[src/rtl/msf_time_keeper.sv]
// msf_time_keeper: BCD HH:MM:SS time keeper with frame-agreement lock, holdover and digit mux.
// Optional free-run second divider enabled by defining MSF_KEEPER_FREERUN_EN.
module msf_time_keeper #(
    parameter int CLK_HZ       = 1000,
    parameter int LOCK_FRAMES  = 2,
    parameter int HOLDOVER_MIN = 15
) (
    input  logic       clk_i,
    input  logic       rst_i,
    input  logic       sec_tick_i,
    input  logic       load_i,
    input  logic [1:0] hour_h_i,
    input  logic [3:0] hour_l_i,
    input  logic [2:0] minute_h_i,
    input  logic [3:0] minute_l_i,
    input  logic [2:0] sel_i,
    output logic [3:0] digit_o,
    output logic       time_valid_o,
    output logic       locked_o,
    output logic       holdover_o
);
    typedef enum logic [1:0] {UNSYNC, ACQUIRE, LOCKED, HOLDOVER} state_t;
    state_t state, state_n;
    logic [3:0] sec_l, min_l, hour_l, nx_sec_l, nx_min_l, nx_hour_l;
    logic [2:0] sec_h, min_h, nx_sec_h, nx_min_h;
    logic [1:0] hour_h, nx_hour_h;
    logic [2:0] match_cnt, match_n;
    logic [5:0] min_since_load;
    logic       int_tick, tick, frame_ok, vload, agree, sec59, min59, hr23;
    logic [12:0] pred_hm;
    logic [3:0] dig [8];

`ifdef MSF_KEEPER_FREERUN_EN
    localparam int DW = CLK_HZ > 1 ? $clog2(CLK_HZ) : 1;
    logic [DW-1:0] div;
    assign int_tick = !sec_tick_i && div == DW'(CLK_HZ - 1);
    always_ff @(posedge clk_i or posedge rst_i)
        if (rst_i) div <= '0;
        else       div <= (sec_tick_i || int_tick) ? '0 : div + 1'b1;
`else
    assign int_tick = 1'b0;
`endif

    assign tick     = sec_tick_i | int_tick;
    assign frame_ok = hour_l_i <= 4'd9 && minute_l_i <= 4'd9 && minute_h_i <= 3'd5 &&
                      (hour_h_i < 2'd2 || (hour_h_i == 2'd2 && hour_l_i <= 4'd3));
    assign vload    = load_i & frame_ok;
    assign sec59    = sec_l == 4'd9 && sec_h == 3'd5;
    assign min59    = min_l == 4'd9 && min_h == 3'd5;
    assign hr23     = hour_h == 2'd2 && hour_l == 4'd3;

    // Tick-path successor of the current time, used both for advancing and for prediction
    always_comb begin
        nx_sec_l  = sec_l == 4'd9 ? 4'd0 : sec_l + 4'd1;
        nx_sec_h  = sec_l == 4'd9 ? (sec_h == 3'd5 ? 3'd0 : sec_h + 3'd1) : sec_h;
        nx_min_l  = sec59 ? (min_l == 4'd9 ? 4'd0 : min_l + 4'd1) : min_l;
        nx_min_h  = sec59 && min_l == 4'd9 ? (min_h == 3'd5 ? 3'd0 : min_h + 3'd1) : min_h;
        nx_hour_l = sec59 && min59 ? ((hr23 || hour_l == 4'd9) ? 4'd0 : hour_l + 4'd1) : hour_l;
        nx_hour_h = sec59 && min59 ? (hr23 ? 2'd0 : hour_l == 4'd9 ? hour_h + 2'd1 : hour_h) : hour_h;
        pred_hm   = tick ? {nx_hour_h, nx_hour_l, nx_min_h, nx_min_l} : {hour_h, hour_l, min_h, min_l};
        agree     = {hour_h_i, hour_l_i, minute_h_i, minute_l_i} == pred_hm;
        match_n   = !load_i ? match_cnt : !frame_ok ? 3'd0 : !agree ? 3'd1 :
                    match_cnt >= 3'(LOCK_FRAMES) ? 3'(LOCK_FRAMES) : match_cnt + 3'd1;
    end

    always_comb begin
        state_n = state;
        unique case (state)
            UNSYNC:   state_n = vload ? ACQUIRE : UNSYNC;
            ACQUIRE:  state_n = match_n == 3'(LOCK_FRAMES) ? LOCKED : ACQUIRE;
            LOCKED:   state_n = (vload && !agree) ? ACQUIRE :
                                (!vload && min_since_load == 6'(HOLDOVER_MIN)) ? HOLDOVER : LOCKED;
            HOLDOVER: state_n = vload ? ACQUIRE : HOLDOVER;
            default:  state_n = UNSYNC;
        endcase
    end

    assign locked_o   = state == LOCKED;
    assign holdover_o = state == HOLDOVER;
    assign dig[0] = sec_l;
    assign dig[1] = {1'b0, sec_h};
    assign dig[2] = min_l;
    assign dig[3] = {1'b0, min_h};
    assign dig[4] = hour_l;
    assign dig[5] = {2'b0, hour_h};
    assign dig[6] = {1'b0, holdover_o, locked_o, time_valid_o};
    assign dig[7] = 4'hF;

    always_ff @(posedge clk_i or posedge rst_i) begin
        if (rst_i) begin
            {sec_l, sec_h, min_l, min_h, hour_l, hour_h} <= '0;
            match_cnt      <= '0;
            min_since_load <= '0;
            time_valid_o   <= 1'b0;
            digit_o        <= '0;
            state          <= UNSYNC;
        end else begin
            if (vload) begin
                {hour_h, hour_l, min_h, min_l} <= {hour_h_i, hour_l_i, minute_h_i, minute_l_i};
                {sec_h, sec_l} <= '0;
            end else if (tick) begin
                {sec_l, sec_h, min_l, min_h} <= {nx_sec_l, nx_sec_h, nx_min_l, nx_min_h};
                {hour_l, hour_h} <= {nx_hour_l, nx_hour_h};
            end
            min_since_load <= vload ? 6'd0 :
                              (tick && sec59 && min_since_load != 6'd63) ? min_since_load + 6'd1 : min_since_load;
            match_cnt    <= match_n;
            time_valid_o <= time_valid_o | vload;
            digit_o      <= dig[sel_i];
            state        <= state_n;
        end
    end
endmodule

[config.mk]
export PLATFORM = ihp-sg13g2
export DESIGN_NAME = msf_time_keeper
export DESIGN_NICKNAME = d
export VERILOG_FILES = /design/src/rtl/msf_time_keeper.sv
export SDC_FILE = /design/constraint.sdc
export NUM_CORES = 1
export LEC_CHECK = 0
export BUFFER_PORTS_ARGS = -buffer_cell sg13g2_buf_1
export CAP_MARGIN = 20
export CORE_MARGIN = 20
export CORE_UTILIZATION = 35
export DETAILED_ROUTE_END_ITERATION = 8
export PLACE_DENSITY = 0.52
export SETUP_SLACK_MARGIN = 0.02
export SYNTH_ARGS = -nofsm -noshare
export SYNTH_HDL_FRONTEND = slang
export SYNTH_SLANG_ARGS = --single-unit
[constraint.sdc]
create_clock -name clk_i -period 3.2 [get_ports clk_i]
set_input_delay 0.32 -clock clk_i [delete_from_list [all_inputs] [get_ports clk_i]]
set_output_delay 0.32 -clock clk_i [all_outputs]
set_load 0.01 [all_outputs]
==> metrics, run 1 <==
First DRT Iteration DRCs 98; Critical Path Start Type flip-flop; pwr/cell area 266.6 nW/um2; Final Hold Fails 0; Core Region 12,520 um2; share of cells above drive strength 1 5.731%; Mapped Cells 308; worst setup margin 0.9665 ns; CP max FO 5; Worst-path clk slew 0.04 ns; Ys Warns 1; CTS max path bufs 2; Slowest cell on crit path nor3_1; CP peak stage delay 0.26 ns; register area share after synthesis 38.24%; wl on Metal2 4688 um; Worst-Margin Slew 0.4774 ns; Die Y 154.8 um; Slew Limit Fails 0; Hold Buf Count CTS 0; antenna-violating nets left 0; Antenna diodes 0; crit path time final 2.234 ns; total chip power 1.311 mW; Max Freq 447.7 MHz; hpwl dp 7228 um; most used cell, CP or4_2; CTS tree done; Tapcells 0; H-tree levels 3; FF+latch count, synth 36; vias in the first global route 2,230; CTS Sinks 36; Mapped Area 4612 um2; GR Overflow Total 0; PortBufs 26; antenna violations before repair 0; Synth area leader dfrbpq_1; syn_nets 328; Area Growth Syn to Fin 6.648%; outcome completed; Worst setup EP type flip-flop; max cap viols 0; setup violators final 0; VDD IR max 0.003167 V; sw frac 26.53%; worst min path class in2reg; Layout Utilization 39.28%; # DRC 0; via count 2,273; first-pass GRT wire length 14,550 um; Slew HR 80.96%; Total Routing Usage GR 5.434%; most common cell in the netlist dfrbpq_1; Die Area 23,960 um2; multi-input logic area 2607 um2; Yosys top cell area share 38.24%; setup slack, reg-to-reg 0.97 ns; synth top area cells dfrbpq_1 38%, o21ai_1 6.5%, xnor2_1 5.4%, mux2_1 5.1%, nor2_1 4.9%; critical-path cell list nand3b_1, or4_2, nor3_1, mux2_1, or4_2, nor4_2, nand4_1, or4_1, a22oi_1; Via density 6.513; Cell Int Power 0.9629 mW; Metal3 wire length 4351 um; Register Area 1764 um2; FP Rows 29; Critical Path AT 2.34 ns; Logic pwr share 23.5%; Switching Power 0.3479 mW; Synth Flop Type dfrbpq_1; Wirelength per Cell 26.72 um; fin nets 367; Ports 27; post-CTS setup buffers 0; sequential power share 59.8%; CTS Root Cell buf_4; Clock power frac 16.7%; Worst Setup Path Type reg2reg; Detailed Route WL 9326 um; Avg Cell Area, Syn 14.97 um2; number of fill cells 816; post_cts resized 0; Leak Pwr 487.2 nW; post-synthesis cell type count 37; TNS Setup 0 ns; RSZ-0062 raised after global routing false; CP required 3.30 ns; max-fanout violation count 0; Clock Latency Late Sink 0.23 ns; RD Place Congestion 0.4847; Metal4 wire len 276 um; clk_skew 0.005847 ns; top cells by count, synth 36 x dfrbpq_1, 33 x o21ai_1, 31 x nor2_1; Die Wd 154.8 um; DRT Pass-1 Iters 4; dpl ws 0.7731 ns; largest net degree at the start of global routing 9; TritonCTS Buffers 9; Starting Density 36.83%; Final period util 69.80%
cells by family (layout without fill, tap and decap cells):
group / count (synthesis) / after routing / synth area share [%]
compound gates: 60 / 60 / 12.19
xor+xnor: 23 / 23 / 7.239
buf+inv: 30 / 71 / 5.232
flops: 36 / 36 / 38.24
mux: 17 / 17 / 8.025
simple gates: 142 / 142 / 29.07
registers in the layout, indices dropped and copies added (netlist names), 3 cells and up:
name and flops:
digit_o 4, sec_h 3, min_since_load 6, hour_l 4, match_cnt 3, min_h 3
sec_l 4, min_l 4
layout by cell type, fill, tap and decap left out, drive strengths merged, types with 2 or more instances in the layout:
cell type  instances
o21ai             33
inv               18
nand3b             7
nand4             12
a21oi             21
mux4               3
nand2b            11
dfrbpq            36
nor4               7
and4               3
xor2               6
and2               7
nor3              14
nor2              32
nand2             22
nor2b             10
or4                3
mux2              14
buf               53
nand3              9
or2                3
a22oi              3
or3                2
xnor2             17
a21o               2
layout make-up:
type                       instances  area share (%)
sequential                        36           35.85
clock inverter                     4          0.4426
multi-input combinational        242           53.01
inverter                          14           1.549
clock buffer                       9           2.656
timing repair buffer              44           6.492
per-stage QoR:
step | cell area (um2) | instances | hold WS (ns)
after detailed placement | 4766 | 336 | 0.2853
after global placement | 4766 | 336 | 0.2800
after floorplan | 4612 | 308 | 0.2640
after global routing | 4919 | 349 | 0.2635
final | 4919 | 349 | 0.2832
after CTS | 4919 | 349 | 0.2740
metal layers:
| metal | track usage, % | part of all wire, % | up-vias |
|---|---|---|---|
| Metal2 | 13.28 | 50 | 1029 |
| Metal5 | 0 | 0.11 | - |
| Metal1 | - | - | 1188 |
| Metal4 | 0 | 3.0 | 3 |
| Metal3 | 8.960 | 47 | 53 |
worst paths after layout:
path,startpoint,endpoint,depth (start not counted)
worst max-delay path,sec_h[1],match_cnt[1],9
worst min-delay path,minute_h_i[0],min_h[0],3
worst max register to register,sec_h[1],match_cnt[1],9
worst min register to register,match_cnt[2],match_cnt[2],1
max in group asynchronous,rst_i,hour_l[0],4
min in group asynchronous,rst_i,sec_l[2],2
power groups by stage:
stage	Sequential, mW	Combinational (mW)	Clock [mW]
2_1_floorplan	0.756	0.260	0
3_3_place_gp	0.791	0.306	0
3_5_place_dp	0.791	0.306	0
4_1_cts	0.784	0.309	0.224
5_1_grt	0.793	0.341	0.245
6_report	0.785	0.308	0.219
worst max-delay path: cells and delay by family (launching register included):
kind             cells  cell delay (ns)
flip-flops           1             0.21
AO/OA/AOI/OAI        1             0.08
multiplexers         1             0.23
AND/OR/NAND/NOR      7             1.57
Power figures use the tool's default switching activity.
==> run 2, diff against run 1 <==
==> constraint.sdc (replaced) <==
create_clock -name clk_i -period 2.15 [get_ports clk_i]
set_input_delay 0.215 -clock clk_i [delete_from_list [all_inputs] [get_ports clk_i]]
set_output_delay 0.215 -clock clk_i [all_outputs]
set_load 0.01 [all_outputs]
==> run 2 against run 1 <==
  * Critical path type unchanged
  * Register-to-register slack worse by 0.81 ns
  * Worst setup slack lost 0.81 ns
  * Largest cell class unchanged
  * Utilization grew 0.83 points
  * Sequential power is 45% higher
  * Global-route usage fell by 0.15 points
  * Power rose by 48%
  * Non-clock buffer count rose by 13
  * Clock skew down 0.0013 ns
  * Maximum frequency grew 12%
  * Worst hold slack worse by 0.10 ns
  * Largest power group unchanged
==> metrics, run 2 (synthesis results as in run 1) <==
Largest register FFs 6 (unchanged); max cap viols 0 (unchanged); CP max FO 5 (unchanged); H-tree levels 3 (unchanged); CTS tree done (unchanged); RSZ-0062 raised after global routing false (unchanged); share of cells above drive strength 1 6.077% (was 5.731%); Worst-Margin Slew 0.4071 ns (was 0.4774 ns); Slowest cell on crit path or4_2 (was nor3_1); Core Region 12,520 um2 (unchanged); first-pass GRT wire length 14,100 um (was 14,550 um); largest net degree at the start of global routing 9 (unchanged); Leak Pwr 485.7 nW (was 487.2 nW); Slew HR 83.76% (was 80.96%); Switching Power 0.5040 mW (was 0.3479 mW); Die Wd 154.8 um (unchanged); First DRT Iteration DRCs 118 (was 98); worst min path class in2reg (unchanged); # DRC 0 (unchanged); Cell Int Power 1.442 mW (was 0.9629 mW); global routing usage on Metal3 8.829% (was 8.960%); Final period util 92.85% (was 69.80%); most flop-heavy register min_since_load (unchanged); Starting Density 36.83% (unchanged); max-fanout violation count 0 (unchanged); Clock power frac 16.4% (was 16.7%); DRT Pass-1 Iters 4 (unchanged); Clock Latency Late Sink 0.23 ns (about the same); Die Y 154.8 um (unchanged); Final Hold Fails 0 (unchanged); Finished Layout Cells 362 (was 349); Ports 27 (unchanged); dpl ws 0.001503 ns (was 0.7731 ns); pwr/cell area 387.5 nW/um2 (was 266.6 nW/um2); FP Rows 29 (unchanged); Most Crowded Layer GR Metal2 (unchanged); cell count after placement 348 (was 336); commonest non-fill, non-tap cells in the layout 55 x buf_1, 36 x dfrbpq_1, 33 x o21ai_1 (was 44 x buf_1, 36 x dfrbpq_1, 33 x o21ai_1); CTS max path bufs 2 (unchanged); leading cell type in the layout, fill and taps excluded buf_1 (unchanged); Wirelength per Cell 24.66 um (was 26.72 um); R2R cell count 10 (was 9); Critical Path AT 2.10 ns (was 2.34 ns); RD Place Congestion 0.4839 (was 0.4847); setup slack, reg-to-reg 0.15 ns (was 0.97 ns); Worst Setup Path Type reg2reg (unchanged); VDD IR max 0.002651 V (was 0.003167 V); GR Overflow Total 0 (unchanged); worst setup margin 0.1538 ns (was 0.9665 ns); Critical Path Start Type flip-flop (unchanged); critical-path cell list nand2b_2, or4_2, nor3_1, mux2_1, or4_2, nor4_2, nand4_1, buf_4, or4_1, a22oi_1 (was nand3b_1, or4_2, nor3_1, mux2_1, or4_2, nor4_2, nand4_1, or4_1, a22oi_1); via count 2,260 (was 2,273); Total Routing Usage GR 5.288% (was 5.434%); Max Freq 500.9 MHz (was 447.7 MHz); Antenna diodes 0 (unchanged); clk_skew 0.004573 ns (was 0.005847 ns); PortBufs 26 (unchanged); Worst-path clk slew 0.04 ns (about the same); most used cell, CP or4_2 (unchanged); fin nets 380 (was 367); TNS Setup 0 ns (unchanged); Tapcells 0 (unchanged); sw frac 25.90% (was 26.53%); GR Metal2 Demand/Resource 12.78% (was 13.28%); CP peak stage delay 0.28 ns (was 0.26 ns); CP required 2.25 ns (was 3.30 ns); Logic pwr share 24.9% (was 23.5%); antenna-violating nets left 0 (unchanged); Die Area 23,960 um2 (unchanged); hpwl dp 7156 um (was 7228 um); sequential power share 58.7% (was 59.8%); outcome completed (unchanged); setup violators final 0 (unchanged); Slew Limit Fails 0 (unchanged); Area Growth Syn to Fin 8.891% (was 6.648%); vias in the first global route 2,298 (was 2,230); CTS Sinks 36 (unchanged); Metal4 Usage GRT 0% (unchanged); Detailed Route WL 8926 um (was 9326 um); TritonCTS Buffers 9 (unchanged); Worst setup EP type flip-flop (unchanged); Via density 6.243 (was 6.513); antenna violations before repair 0 (unchanged); crit path time final 1.996 ns (was 2.234 ns); worst hold stages 3 (unchanged); CTS Root Cell buf_4 (unchanged)
[run 2: changes by cell type in the layout (fill, tap and decap cells not counted)]
| cell | delta |
|---|---|
| buf_1 | +11 |
| buf_2 | +1 |
| buf_4 | +1 |
[run 2: cell type report]
type                       count  area (um2)
sequential                    36        1764
clock buffer                   9       130.6
inverter                      14       76.20
multi-input combinational    242        2607
fill                         797        7501
clock inverter                 4       21.77
timing repair buffer          57       422.8
[run 2: through the flow]
stage	area, um2	power, mW	util, %	hold WS (ns)
global route	5022	2.049	40.10	0.1634
CTS	5008	1.959	39.99	0.1725
global placement	4855	1.636	38.77	0.2794
floorplan	4612	1.511	-	0.2640
detailed placement	4855	1.638	38.77	0.2817
finish	5022	1.946	40.10	0.1798
[run 2: final timing paths]
path                               startpoint            to
worst min-delay path            minute_h_i[0]      min_h[0]
worst max register to register       sec_l[2]  match_cnt[1]
max in group asynchronous               rst_i     hour_l[1]
min in group asynchronous               rst_i      sec_l[2]
worst max-delay path                 sec_l[2]  match_cnt[1]
worst min register to register   time_valid_o  time_valid_o
[run 2: power by group through the flow]
| stage | logic, mW | clock network [mW] | registers (mW) |
|---|---|---|---|
| after floorplan | 0.386 | 0 | 1.12 |
| after global placement | 0.484 | 0 | 1.15 |
| after detailed placement | 0.486 | 0 | 1.15 |
| after CTS | 0.487 | 0.330 | 1.14 |
| after global routing | 0.539 | 0.358 | 1.15 |
| final | 0.485 | 0.320 | 1.14 |
[run 2: per-layer routing]
layer / wire (um) / share of wire [%] / vias up
Metal1: - / - / 1218
Metal2: 4604 / 52 / 1012
Metal3: 4173 / 47 / 30
Metal4: 148 / 1.7 / 0
Metal5: 0 / 0 / -
[run 2: repair_timing]
action	CTS	global route
setup buffers	0	1
hold buffers	0	0
endpoints found under the setup margin	0	3
resized for setup	0	0
[run 2: critical path: cells and delay by family (launching register included)]
| kind | cells | cell delay [ns] |
|---|---|---|
| and+or+nand+nor | 7 | 1.28 |
| muxes | 1 | 0.20 |
| buffers and inverters | 1 | 0.11 |
| AOI/OAI and AO/OA | 1 | 0.08 |
| DFF | 1 | 0.21 |
